[config.mk]
export PLATFORM = asap7
export DESIGN_NAME = alu_flags_writeback
export DESIGN_NICKNAME = d
export VERILOG_FILES = /design/src/rtl/alu_flags_writeback.sv
export SDC_FILE = /design/constraint.sdc
export NUM_CORES = 1
export LEC_CHECK = 0
export BUFFER_PORTS_ARGS = -buffer_cell BUFx2_ASAP7_75t_R
export CAP_MARGIN = 10
export CORE_UTILIZATION = 55
export CORNER = BC
export DETAILED_ROUTE_END_ITERATION = 16
export PLACE_DENSITY = 0.78
export SYNTH_ARGS = -nofsm -noshare
export SYNTH_HDL_FRONTEND = slang
export SYNTH_SLANG_ARGS = --single-unit
export TNS_END_PERCENT = 5
[constraint.sdc]
# times in ps, capacitances in fF
create_clock -name clk -period 220 [get_ports clk]
set_clock_uncertainty 15 [all_clocks]
set_input_delay 44 -clock clk [delete_from_list [all_inputs] [get_ports clk]]
set_output_delay 44 -clock clk [all_outputs]
set_load 0.5 [all_outputs]
[src/rtl/alu_flags_writeback.sv]
// Writeback stage after the add/subtract unit: a result FIFO toward the register file,
// plus the architectural NZCV register whose carry feeds back to the adder for ADCS.
module alu_flags_writeback #(
    parameter int unsigned WIDTH = 32,
    parameter int unsigned DEPTH = 2,
    parameter int unsigned TAGW  = 4
) (
    input  logic                     clk,
    input  logic                     rst_n,
    input  logic                     in_valid,
    output logic                     in_ready,
    input  logic [WIDTH-1:0]         in_s,
    input  logic                     in_n,
    input  logic                     in_z,
    input  logic                     in_c,
    input  logic                     in_v,
    input  logic                     in_setflags,
    input  logic [TAGW-1:0]          in_rd,
    input  logic                     flags_wr_en,
    input  logic [3:0]               flags_wr_data,
    output logic [3:0]               apsr,
    output logic                     carry_fb,
    output logic                     out_valid,
    input  logic                     out_ready,
    output logic [WIDTH-1:0]         out_data,
    output logic [TAGW-1:0]          out_rd,
    output logic [$clog2(DEPTH):0]   count
);

    localparam int unsigned PW = $clog2(DEPTH);
    localparam int unsigned CW = PW + 1;

    typedef struct packed {
        logic [TAGW-1:0]  rd;
        logic [WIDTH-1:0] data;
    } entry_t;

    entry_t          mem [DEPTH];
    logic [PW-1:0]   wr_ptr;
    logic [PW-1:0]   rd_ptr;
    logic            acc;
    logic            pop;
    logic [CW-1:0]   count_nxt;

    // Handshakes and next occupancy
    always_comb begin
        acc       = in_valid & in_ready;
        pop       = out_valid & out_ready;
        count_nxt = count;
        case ({acc, pop})
            2'b10:   count_nxt = count + CW'(1);
            2'b01:   count_nxt = count - CW'(1);
            default: count_nxt = count;
        endcase
    end

    // Pointers, occupancy, and ready/valid registered from next occupancy
    always_ff @(posedge clk or negedge rst_n) begin
        if (!rst_n) begin
            wr_ptr    <= '0;
            rd_ptr    <= '0;
            count     <= '0;
            in_ready  <= 1'b1;
            out_valid <= 1'b0;
        end else begin
            if (acc) wr_ptr <= wr_ptr + PW'(1);
            if (pop) rd_ptr <= rd_ptr + PW'(1);
            count     <= count_nxt;
            in_ready  <= (count_nxt != CW'(DEPTH));
            out_valid <= (count_nxt != '0);
        end
    end

    // Storage is cleared on reset so the head reads zero when empty
    always_ff @(posedge clk or negedge rst_n) begin
        if (!rst_n) begin
            for (int i = 0; i < int'(DEPTH); i++) mem[i] <= '0;
        end else if (acc) begin
            mem[wr_ptr] <= '{rd: in_rd, data: in_s};
        end
    end

    assign out_data = mem[rd_ptr].data;
    assign out_rd   = mem[rd_ptr].rd;

    // Flags commit at acceptance; a direct write overrides a same-cycle flag-setting op
    always_ff @(posedge clk or negedge rst_n) begin
        if (!rst_n) begin
            apsr <= 4'b0000;
        end else if (flags_wr_en) begin
            apsr <= flags_wr_data;
        end else if (acc && in_setflags) begin
            apsr <= {in_n, in_z, in_c, in_v};
        end
    end

    assign carry_fb = apsr[1];

endmodule

==> run_results.csv, run 1 <==
group,metric,value,unit
run_status,status,"finished, violations left",
run_status,violations,"negative setup slack",
cts,clkSinkCount,82,
critical_path,r2r_cells,5,
power_and_ir_drop,ir_drop,15.2,mV
critical_path,cp.depth,5,
min_path,min_from,"in_s[7]",
logic_synthesis,yosysWarnings,1,
cells_and_area,final_cell_mix,"BUFx2, DFFASRHQNx1, TIEHIx1, NAND2x1, OA21x2",
detailed_routing,drt_iter0_markers,93,
logic_synthesis,synth.avg_cell_area,0.145,um2
floorplanning,ios,95,
cts,cts_buffers,9,
sta,setup_violations,36,
global_routing,gr-total-overflow,0,
cells_and_area,nets,679,
critical_path,critPathBufInv,3,
logic_synthesis,yosysUniqueCellTypes,28,
placed_design,hpwl,802,um
detailed_routing,first_pass_iters,2,
global_routing,grt_pass1_vias,4368,
cts,clk_pin_slew,29,ps
detailed_routing,drc_errors,0,
cts,htree_levels,3,
logic_synthesis,synth_ff_type,"DFFASRHQNx1",
sta,finalCritPeriodShare,1.07,
floorplanning,start_util,0.562,
critical_path,cp_cell_sequence,"BUFx6f > BUFx12f > NAND2x1 > OA21x2 > BUFx2",
sta,post-route-min-period,235,ps
sta,tightest_slew,79.2,ps
critical_path,r2r-start,"in_ready$_DFF_PN1_",
logic_synthesis,synthAdderAreaFrac,0,
cts,clockBufferDepth,2,
sta,fmax,4260,MHz
logic_synthesis,ys_seq_area_frac,0.517,
global_routing,track_usage,0.102,
critical_path,cp_slowest_stage_delay,46,ps
floorplanning,core_area,107,um2
critical_path,critical_path_class,"reg2out",
detailed_routing,via_per_inst,6.55,
sta,slew_headroom,0.752,
critical_path,cp_max_fo,13,
logic_synthesis,synth_compound_area_frac,0.207,
detailed_routing,wire_per_inst,1.78,um
run,max_cap_viol_count,0,
logic_synthesis,synth_comb_area_leader,"compound AO/OA/AOI/OAI gates",
critical_path,worstPathRequired,161,ps
logic_synthesis,synth-simple-area-share,0.187,
critical_path,cp_data_arrival_time,176,ps
sta,fin_ws,-14.8,ps
sta,slew_violations,0,
detailed_routing,vias,4646,
detailed_routing,final_antenna_net_count,0,
critical_path,cpMaxStageDelayCell,"DFFASRHQNx1",
critical_path,crit_family,"buffers and inverters",
critical_path,start_kind,"flip-flop",
cts,root_buffer,"BUFx2",
sta,setup-tns-final,-440,ps
logic_synthesis,syn_inst,414,
global_routing,grt_pass1_wl,2.03,mm
min_path,hold_path_depth,3,
floorplanning,rows,38,
placed_design,finalWeightedCongestion,0.520,
power_and_ir_drop,leakage,37.7,nW
logic_synthesis,netlist_area,60.1,um2
sta,finalHoldViolCount,0,
cts,cts_tree,"built",
placed_design,port_buffers,94,
cts,clock_latency,47,ps
power_and_ir_drop,power_density,39300,mW/mm2
cells_and_area,area_growth,27.7,%
cells_and_area,drive_above_1_share,0.414,
global_routing,grt_max_degree,39,
logic_synthesis,synth-async-reset-ratio,1.00,
critical_path,cp-end-kind,"primary output",
logic_synthesis,synth_xor_area_frac,0.00824,
cells_and_area,insertedDiodeCount,0,
floorplanning,die_h,12.5,um
min_path,hold_class,"in2reg",
critical_path,cp-startpoint,"rd_ptr$_DFFE_PN0P_",
floorplanning,die_area,155,um2
floorplanning,die_x,12.5,um
detailed_routing,drt_wl_total,1.27,mm
cells_and_area,final_common_cell,"BUFx2",
sta,rsz0062_at_grt,"true",
logic_synthesis,ys_seq_elements,82,
cells_and_area,final_util,0.718,
## cells in the mapped netlist, drive strengths merged (3+ instances only)
library cell  count  area share
BUF              29       0.044
OR3               3      0.0051
DFFASRHQN        82        0.52
OA211             3      0.0058
XNOR2             3      0.0082
AND3             36       0.052
AND2              4      0.0073
OA22              4      0.0097
INV              49       0.037
AO21             39       0.057
NOR2              4      0.0058
OA21             74        0.13
NAND2            75        0.11
## worst reg2reg max path, delay by kind of cell, from the launching register on
family	cells	stage delay (ps)
buf+inv	2	28
flops	1	57
simple gates	2	63
compound gates	1	16
## routing by layer
| layer | track usage | part of all wire | routed length (um) |
|---|---|---|---|
| M2 | 0.223 | 0.33 | 417 |
| M3 | 0.214 | 0.51 | 639 |
| M4 | 0.0289 | 0.12 | 149 |
| M5 | 0.0378 | 0.047 | 59 |
| M6 | 0 | 0 | 0 |
| M7 | 0 | 0 | 0 |
## final cells by class
type | count | area (um2)
flip-flops and latches | 82 | 31.1
fillers | 540 | 30.1
multi-input cells | 253 | 24.2
repair buffers | 152 | 12.2
tie cells | 82 | 3.59
inverters | 49 | 2.22
well taps | 76 | 2.22
clock buffers | 13 | 1.15
clock inverters | 2 | 0.146
## registers in the layout (all words and copies together) (netlist names)
| name | cells |
|---|---|
| mem | 72 |
| out_valid | 1 |
| wr_ptr | 1 |
| count | 2 |
| in_ready | 1 |
| apsr | 4 |
| rd_ptr | 1 |
## through the flow
step	hold slack, ps	worst slack (ps)	cells	power [mW]	instance area (um2)
2_1_floorplan	3.21	42.8	495	2.31	63.7
3_5_place_dp	32.5	24.7	646	2.64	71.3
4_1_cts	4.08	-13.5	709	3.02	76.8
5_1_grt	1.68	-22.6	709	3.12	76.8
6_report	5.61	-14.8	709	3.02	76.8
3_3_place_gp	32.3	28.6	646	2.62	71.3
## kinds of logic (layout without fill, tap and decap cells)
group,after synthesis,count (layout)
buf+inv,78,216
flops,82,82
compound gates,124,124
xor+xnor,3,3
other cells,1,82
simple gates,126,126
## path summary, 6_finish.rpt
kind | endpoint | slack, ps
max in group asynchronous | mem[22]$_DFFE_PN0P_ | 117
hold reg to reg | mem[19]$_DFFE_PN0P_ | 33
hold / removal | mem[43]$_DFFE_PN0P_ | 6
setup reg to reg | apsr[0]$_DFFE_PN0P_ | 29
min in group asynchronous | mem[33]$_DFFE_PN0P_ | 10
setup / recovery | out_data[25] | -15
## timing repair
action	CTS	global route
gates resized for setup	13	1
hold buffers	44	0
hold endpoints to repair	66	0
setup buffers	1	0
gates cloned	3	0
endpoints found under the setup margin	36	37
## report_power, final
part           internal [mW]  switching (mW)
Clock                  0.112           0.186
Sequential             0.944           0.179
Combinational          0.899           0.700
Power figures use the tool's default switching activity.
==> inputs of run 2 (changes only) <==
--- a/config.mk
+++ b/config.mk
@@ -7,10 +7,11 @@
 export LEC_CHECK = 0
 export BUFFER_PORTS_ARGS = -buffer_cell BUFx2_ASAP7_75t_R
 export CAP_MARGIN = 10
-export CORE_UTILIZATION = 55
+export CORE_UTILIZATION = 30
 export CORNER = BC
 export DETAILED_ROUTE_END_ITERATION = 16
-export PLACE_DENSITY = 0.78
+export PLACE_DENSITY = 0.47
+export SETUP_SLACK_MARGIN = 5.0
 export SYNTH_ARGS = -nofsm -noshare
 export SYNTH_HDL_FRONTEND = slang
 export SYNTH_SLANG_ARGS = --single-unit
==> run 2 against run 1 <==
Largest cell class unchanged. Worst hold slack better by 0.55 ps. Highest routed layer unchanged. Worst setup slack better by 1.5 ps. First-iteration DRC count up 15%. Clock-buffer cell count up 1. Maximum frequency up 0.66%. The flow still finishes with violations (negative setup slack).
==> run_results.csv, run 2 (synthesis results as in run 1) <==
group,metric,value,unit
critical_path,r2r-end,"mem[52]$_DFFE_PN0P_",
power_and_ir_drop,leakage,38.2,nW
placed_design,port_buffers,94,
cells_and_area,nets,681,
detailed_routing,final_antenna_net_count,0,
cells_and_area,final_common_cell,"BUFx2",
run,max_cap_viol_count,0,
cts,cts_buffers,9,
global_routing,gr-max-usage-layer,"M2",
detailed_routing,first_pass_iters,2,
detailed_routing,drc_errors,0,
global_routing,grtUsagem4,0.0142,
detailed_routing,vias,4475,
critical_path,r2r_cells,5,
sta,slew_headroom,0.756,
cells_and_area,top_register,"mem",
sta,finalHoldViolCount,0,
critical_path,critical_path_class,"reg2out",
floorplanning,die_x,16.2,um
critical_path,cp-end-kind,"primary output",
floorplanning,ios,95,
power_and_ir_drop,ir_drop,7.63,mV
cells_and_area,insertedDiodeCount,0,
critical_path,cp_max_fo,9,
critical_path,r2r_slack,30,ps
run_status,status,"finished, violations left",
cells_and_area,final_util,0.395,
cells_and_area,stdcell_area,78.2,um2
placed_design,hpwl,870,um
sta,fmax,4290,MHz
cells_and_area,final_cell_mix,"BUFx2, DFFASRHQNx1, TIEHIx1, NAND2x1, OA21x2",
power_and_ir_drop,clkPwrFrac,0.120,
floorplanning,core_area,198,um2
power_and_ir_drop,intPower,2.04,mW
critical_path,cp_slowest_stage_delay,44,ps
sta,finalCritPeriodShare,1.06,
cts,clock_latency,47,ps
global_routing,gr-total-overflow,0,
power_and_ir_drop,power_density,39900,mW/mm2
cts,clkSinkCount,82,
cells_and_area,area_growth,30.1,%
global_routing,use_m2,0.159,
cts,root_buffer,"BUFx4",
global_routing,grt_pass1_wl,2.22,mm
power_and_ir_drop,power.share.switching,0.346,
cts,clockBufferDepth,2,
critical_path,r2r-start,"wr_ptr$_DFFE_PN0P_",
min_path,hold_class,"in2reg",
floorplanning,rows,52,
critical_path,worstPathRequired,161,ps
detailed_routing,via_per_inst,6.06,
sta,post-route-min-period,233,ps
critical_path,cp_cell_sequence,"BUFx6f > BUFx12f > NAND2x1 > OA21x2 > BUFx2",
floorplanning,die_area,261,um2
sta,setup_violations,36,
placed_design,placed_cell_area,72.2,um2
sta,tightest_slew,78.1,ps
min_path,hold_path_depth,3,
critical_path,cpMaxStageDelayCell,"DFFASRHQNx1",
cts,cts_tree,"built",
floorplanning,start_util,0.304,
power_and_ir_drop,switching_power,1.08,mW
sta,slew_violations,0,
cts,htree_levels,3,
power_and_ir_drop,pwr-share-comb,0.521,
global_routing,m3_usage,0.129,
cells_and_area,drive_above_1_share,0.416,
min_path,hold_end,"apsr[1]$_DFFE_PN0P_",
run_status,violations,"negative setup slack",
critical_path,start_kind,"flip-flop",
cells_and_area,top_regs,"mem (72), apsr (4), count (2)",
detailed_routing,drt_wl_total,1.42,mm
critical_path,cp_data_arrival_time,174,ps
placed_design,finalWeightedCongestion,0.528,
cells_and_area,largest_reg_flops,72,
global_routing,track_usage,0.0675,
cts,clk_pin_slew,18,ps
global_routing,grt_max_degree,39,
sta,rsz0062_at_grt,"true",
power_and_ir_drop,seqPwrFrac,0.359,
global_routing,grt_pass1_vias,4323,
min_path,min_from,"flags_wr_data[1]",
floorplanning,die_h,16.2,um
detailed_routing,drt_iter0_markers,107,
detailed_routing,wire_per_inst,1.92,um
sta,fin_ws,-13.3,ps
## run 2: cell types whose count changed in the layout (fill, tap and decap cells not counted), sizes merged
cell,previous run,this run
BUF,165,168
INV,51,50
## run 2: through the flow
step,worst slack (ps),hold slack [ps],power (mW),TNS [ps],std cells
2_1_floorplan,42.8,3.21,2.31,0,495
3_3_place_gp,25.2,32.3,2.65,0,675
3_5_place_dp,24.4,32.4,2.66,0,675
4_1_cts,-14.2,3.29,3.15,-464,739
5_1_grt,-20.6,2.19,3.25,-683,739
6_report,-13.3,6.16,3.12,-382,739
## run 2: timing repair
item                       4_1_cts  5_1_grt
gates resized for setup         15        1
hold endpoints to repair        65        0
hold buffers                    44        0
setup buffers                    1        0
setup endpoints to repair       36       37
cloned                           4        0
## run 2: layer usage
metal / routed length (um) / share of wire
M6: 0 / 0
M5: 68 / 0.048
M4: 82 / 0.058
M7: 0 / 0
M2: 604 / 0.43
M3: 665 / 0.47
## run 2: power groups by stage
stage	logic [mW]	registers, mW	clock network (mW)
2_1_floorplan	1.19	1.11	0
3_3_place_gp	1.51	1.14	0
3_5_place_dp	1.52	1.14	0
4_1_cts	1.64	1.12	0.386
5_1_grt	1.71	1.13	0.399
6_report	1.62	1.12	0.375
## run 2: area by class of cell
class                   count  area (um2)
flip-flops and latches     82        31.1
clock buffers              14        1.65
well taps                 104        3.03
clock inverters             1      0.0875
tie cells                  82        3.59
multi-input cells         253        24.2
fillers                  1035         120
repair buffers            154        12.4
inverters                  49        2.22
## run 2: how the worst max path moves through the flow
stage	startpoint	end	slack (ps)	cells after the start
after detailed placement	in_valid	mem[55]$_DFFE_PN0P_	24	6
final	rd_ptr$_DFFE_PN0P_	out_data[8]	-13	5
after global routing	rd_ptr$_DFFE_PN0P_	out_rd[3]	-21	5
after CTS	rd_ptr$_DFFE_PN0P_	out_data[12]	-14	5
after global placement	in_valid	mem[54]$_DFFE_PN0P_	25	6
after floorplan	rd_ptr$_DFFE_PN0P_	out_data[11]	43	4
## run 2: critical path, delay by kind of cell, from the launching register on
| family | cells | cell delay (ps) |
|---|---|---|
| buf+inv | 3 | 50 |
| flops | 1 | 44 |
| compound gates | 1 | 17 |
| simple gates | 1 | 11 |
==> inputs of run 3 (changes only) <==
==> constraint.sdc (replaced) <==
# times in ps, capacitances in fF
create_clock -name clk -period 220 [get_ports clk]
set_clock_uncertainty 15 [all_clocks]
set_input_delay 44 -clock clk [delete_from_list [all_inputs] [get_ports clk]]
set_output_delay 44 -clock clk [all_outputs]
set_load 1 [all_outputs]
==> run 3 against run 2 <==
The flow still finishes with violations (negative setup slack). Maximum frequency decreased by 0.36%. Worst setup slack lost 0.85 ps. Worst hold slack worse by 5.0 ps. Largest cell class unchanged. Final area fell by 0.11%. Largest power group unchanged. Critical endpoint is now out_rd[1]. Clock power is 5.6% lower. First-iteration DRC count decreased by 1.9%. Sequential cell count unchanged.
==> run_results.csv, run 3 (synthesis results as in run 1) <==
group,metric,value,unit
critical_path,cp_cell_sequence,"BUFx3 > BUFx12f > NAND2x1 > OA21x2 > BUFx2",
cells_and_area,area_growth,29.9,%
critical_path,cp-end-kind,"primary output",
cells_and_area,final_util,0.395,
sta,post-route-min-period,234,ps
sta,hold_slack,1.17,ps
placed_design,finalWeightedCongestion,0.525,
critical_path,cp_data_arrival_time,175,ps
critical_path,worstPathRequired,161,ps
placed_design,dp.cells,674,
cells_and_area,top_regs,"mem (72), apsr (4), count (2)",
sta,setup_violations,36,
power_and_ir_drop,ir_drop,9.07,mV
critical_path,cp_max_fo,10,
cts,root_buffer,"BUFx4",
placed_design,hpwl,851,um
cts,clkSinkCount,82,
sta,rsz0062_at_grt,"true",
sta,fin_ws,-14.1,ps
cells_and_area,insertedDiodeCount,0,
run_status,violations,"negative setup slack",
sta,setup-tns-final,-465,ps
global_routing,grt_pass1_vias,4492,
run_status,status,"finished, violations left",
cells_and_area,top_register,"mem",
cells_and_area,nets,680,
sta,finalHoldViolCount,0,
global_routing,grt_pass1_wl,2.26,mm
placed_design,placed_cell_area,72.2,um2
detailed_routing,drt_wl_total,1.41,mm
critical_path,critical_path_class,"reg2out",
sta,tightest_slew,96.4,ps
detailed_routing,drc_errors,0,
floorplanning,die_h,16.2,um
cts,cts_buffers,9,
min_path,hold_class,"in2async",
critical_path,r2r-start,"wr_ptr$_DFFE_PN0P_",
detailed_routing,wire_per_inst,1.92,um
floorplanning,ios,95,
sta,finalCritPeriodShare,1.06,
detailed_routing,first_pass_iters,2,
cts,clk_pin_slew,20,ps
cts,cts_tree,"built",
sta,slew_headroom,0.699,
placed_design,port_buffers,94,
detailed_routing,drt_iter0_markers,105,
global_routing,grt_max_degree,43,
detailed_routing,vias,4506,
global_routing,gr-total-overflow,0,
critical_path,cp-startpoint,"rd_ptr$_DFFE_PN0P_",
cts,clock_latency,47,ps
cells_and_area,drive_above_1_share,0.414,
placed_design,place_ws,25.9,ps
sta,fmax,4270,MHz
power_and_ir_drop,leakage,38.2,nW
cells_and_area,final_cells,737,
detailed_routing,via_per_inst,6.11,
cells_and_area,final_cell_mix,"BUFx2, DFFASRHQNx1, TIEHIx1, NAND2x1, OA21x2",
power_and_ir_drop,power_density,40300,mW/mm2
power_and_ir_drop,p_total,3.15,mW
critical_path,cpMaxStageDelayCell,"DFFASRHQNx1",
floorplanning,die_area,261,um2
cts,htree_levels,3,
floorplanning,core_area,198,um2
cells_and_area,largest_reg_flops,72,
cells_and_area,stdcell_area,78.1,um2
floorplanning,start_util,0.304,
sta,slew_violations,0,
cts,clockBufferDepth,2,
floorplanning,rows,52,
critical_path,start_kind,"flip-flop",
global_routing,track_usage,0.0683,
detailed_routing,final_antenna_net_count,0,
floorplanning,die_x,16.2,um
critical_path,cp_slowest_stage_delay,47,ps
run,max_cap_viol_count,0,
cells_and_area,final_common_cell,"BUFx2",
[run 3: worst max-delay path, delay by kind of cell, from the launching register on]
kind	cells	cell delay, ps
AOI/OAI and AO/OA	1	16
buffers and inverters	3	51
DFF	1	47
and+or+nand+nor	1	10
[run 3: layer usage]
metal / routed length (um) / up-vias / global-route usage
M1: - / 1690 / -
M2: 586 / 2536 / 0.158
M3: 657 / 217 / 0.130
M4: 112 / 63 / 0.0208
M5: 57 / 0 / 0.0261
M6: 0 / 0 / 0
M7: 0 / - / 0
[run 3: timing repair]
action / in CTS / in global routing
hold buffers: 42 / 0
resized for setup: 18 / 0
cloned: 5 / 0
setup buffers: 2 / 0
setup endpoints to repair: 37 / 36
hold endpoints to repair: 93 / 0
[run 3: final timing paths]
check | cells after the start | slack [ps] | to
worst min register to register | 2 | 33 | mem[9]$_DFFE_PN0P_
max in group asynchronous | 3 | 142 | in_ready$_DFF_PN1_
min in group clk | 3 | 6 | mem[48]$_DFFE_PN0P_
worst max-delay path | 5 | -14 | out_rd[1]
worst max register to register | 5 | 34 | mem[49]$_DFFE_PN0P_
worst min-delay path | 3 | 1 | mem[12]$_DFFE_PN0P_
[run 3: cell type report]
type                       count  area (um2)
tie                           82        3.59
inverter                      49        2.22
timing repair buffer         153        12.5
tap                          104        3.03
clock inverter                 2       0.146
clock buffer                  12        1.44
multi-input combinational    253        24.2
sequential                    82        31.1
fill                        1054         120
[run 3: where the power goes]
group | internal, mW | switching (mW) | total [mW]
Clock | 0.164 | 0.190 | 0.354
Combinational | 0.923 | 0.751 | 1.67
Sequential | 0.946 | 0.177 | 1.12
Total | 2.03 | 1.12 | 3.15
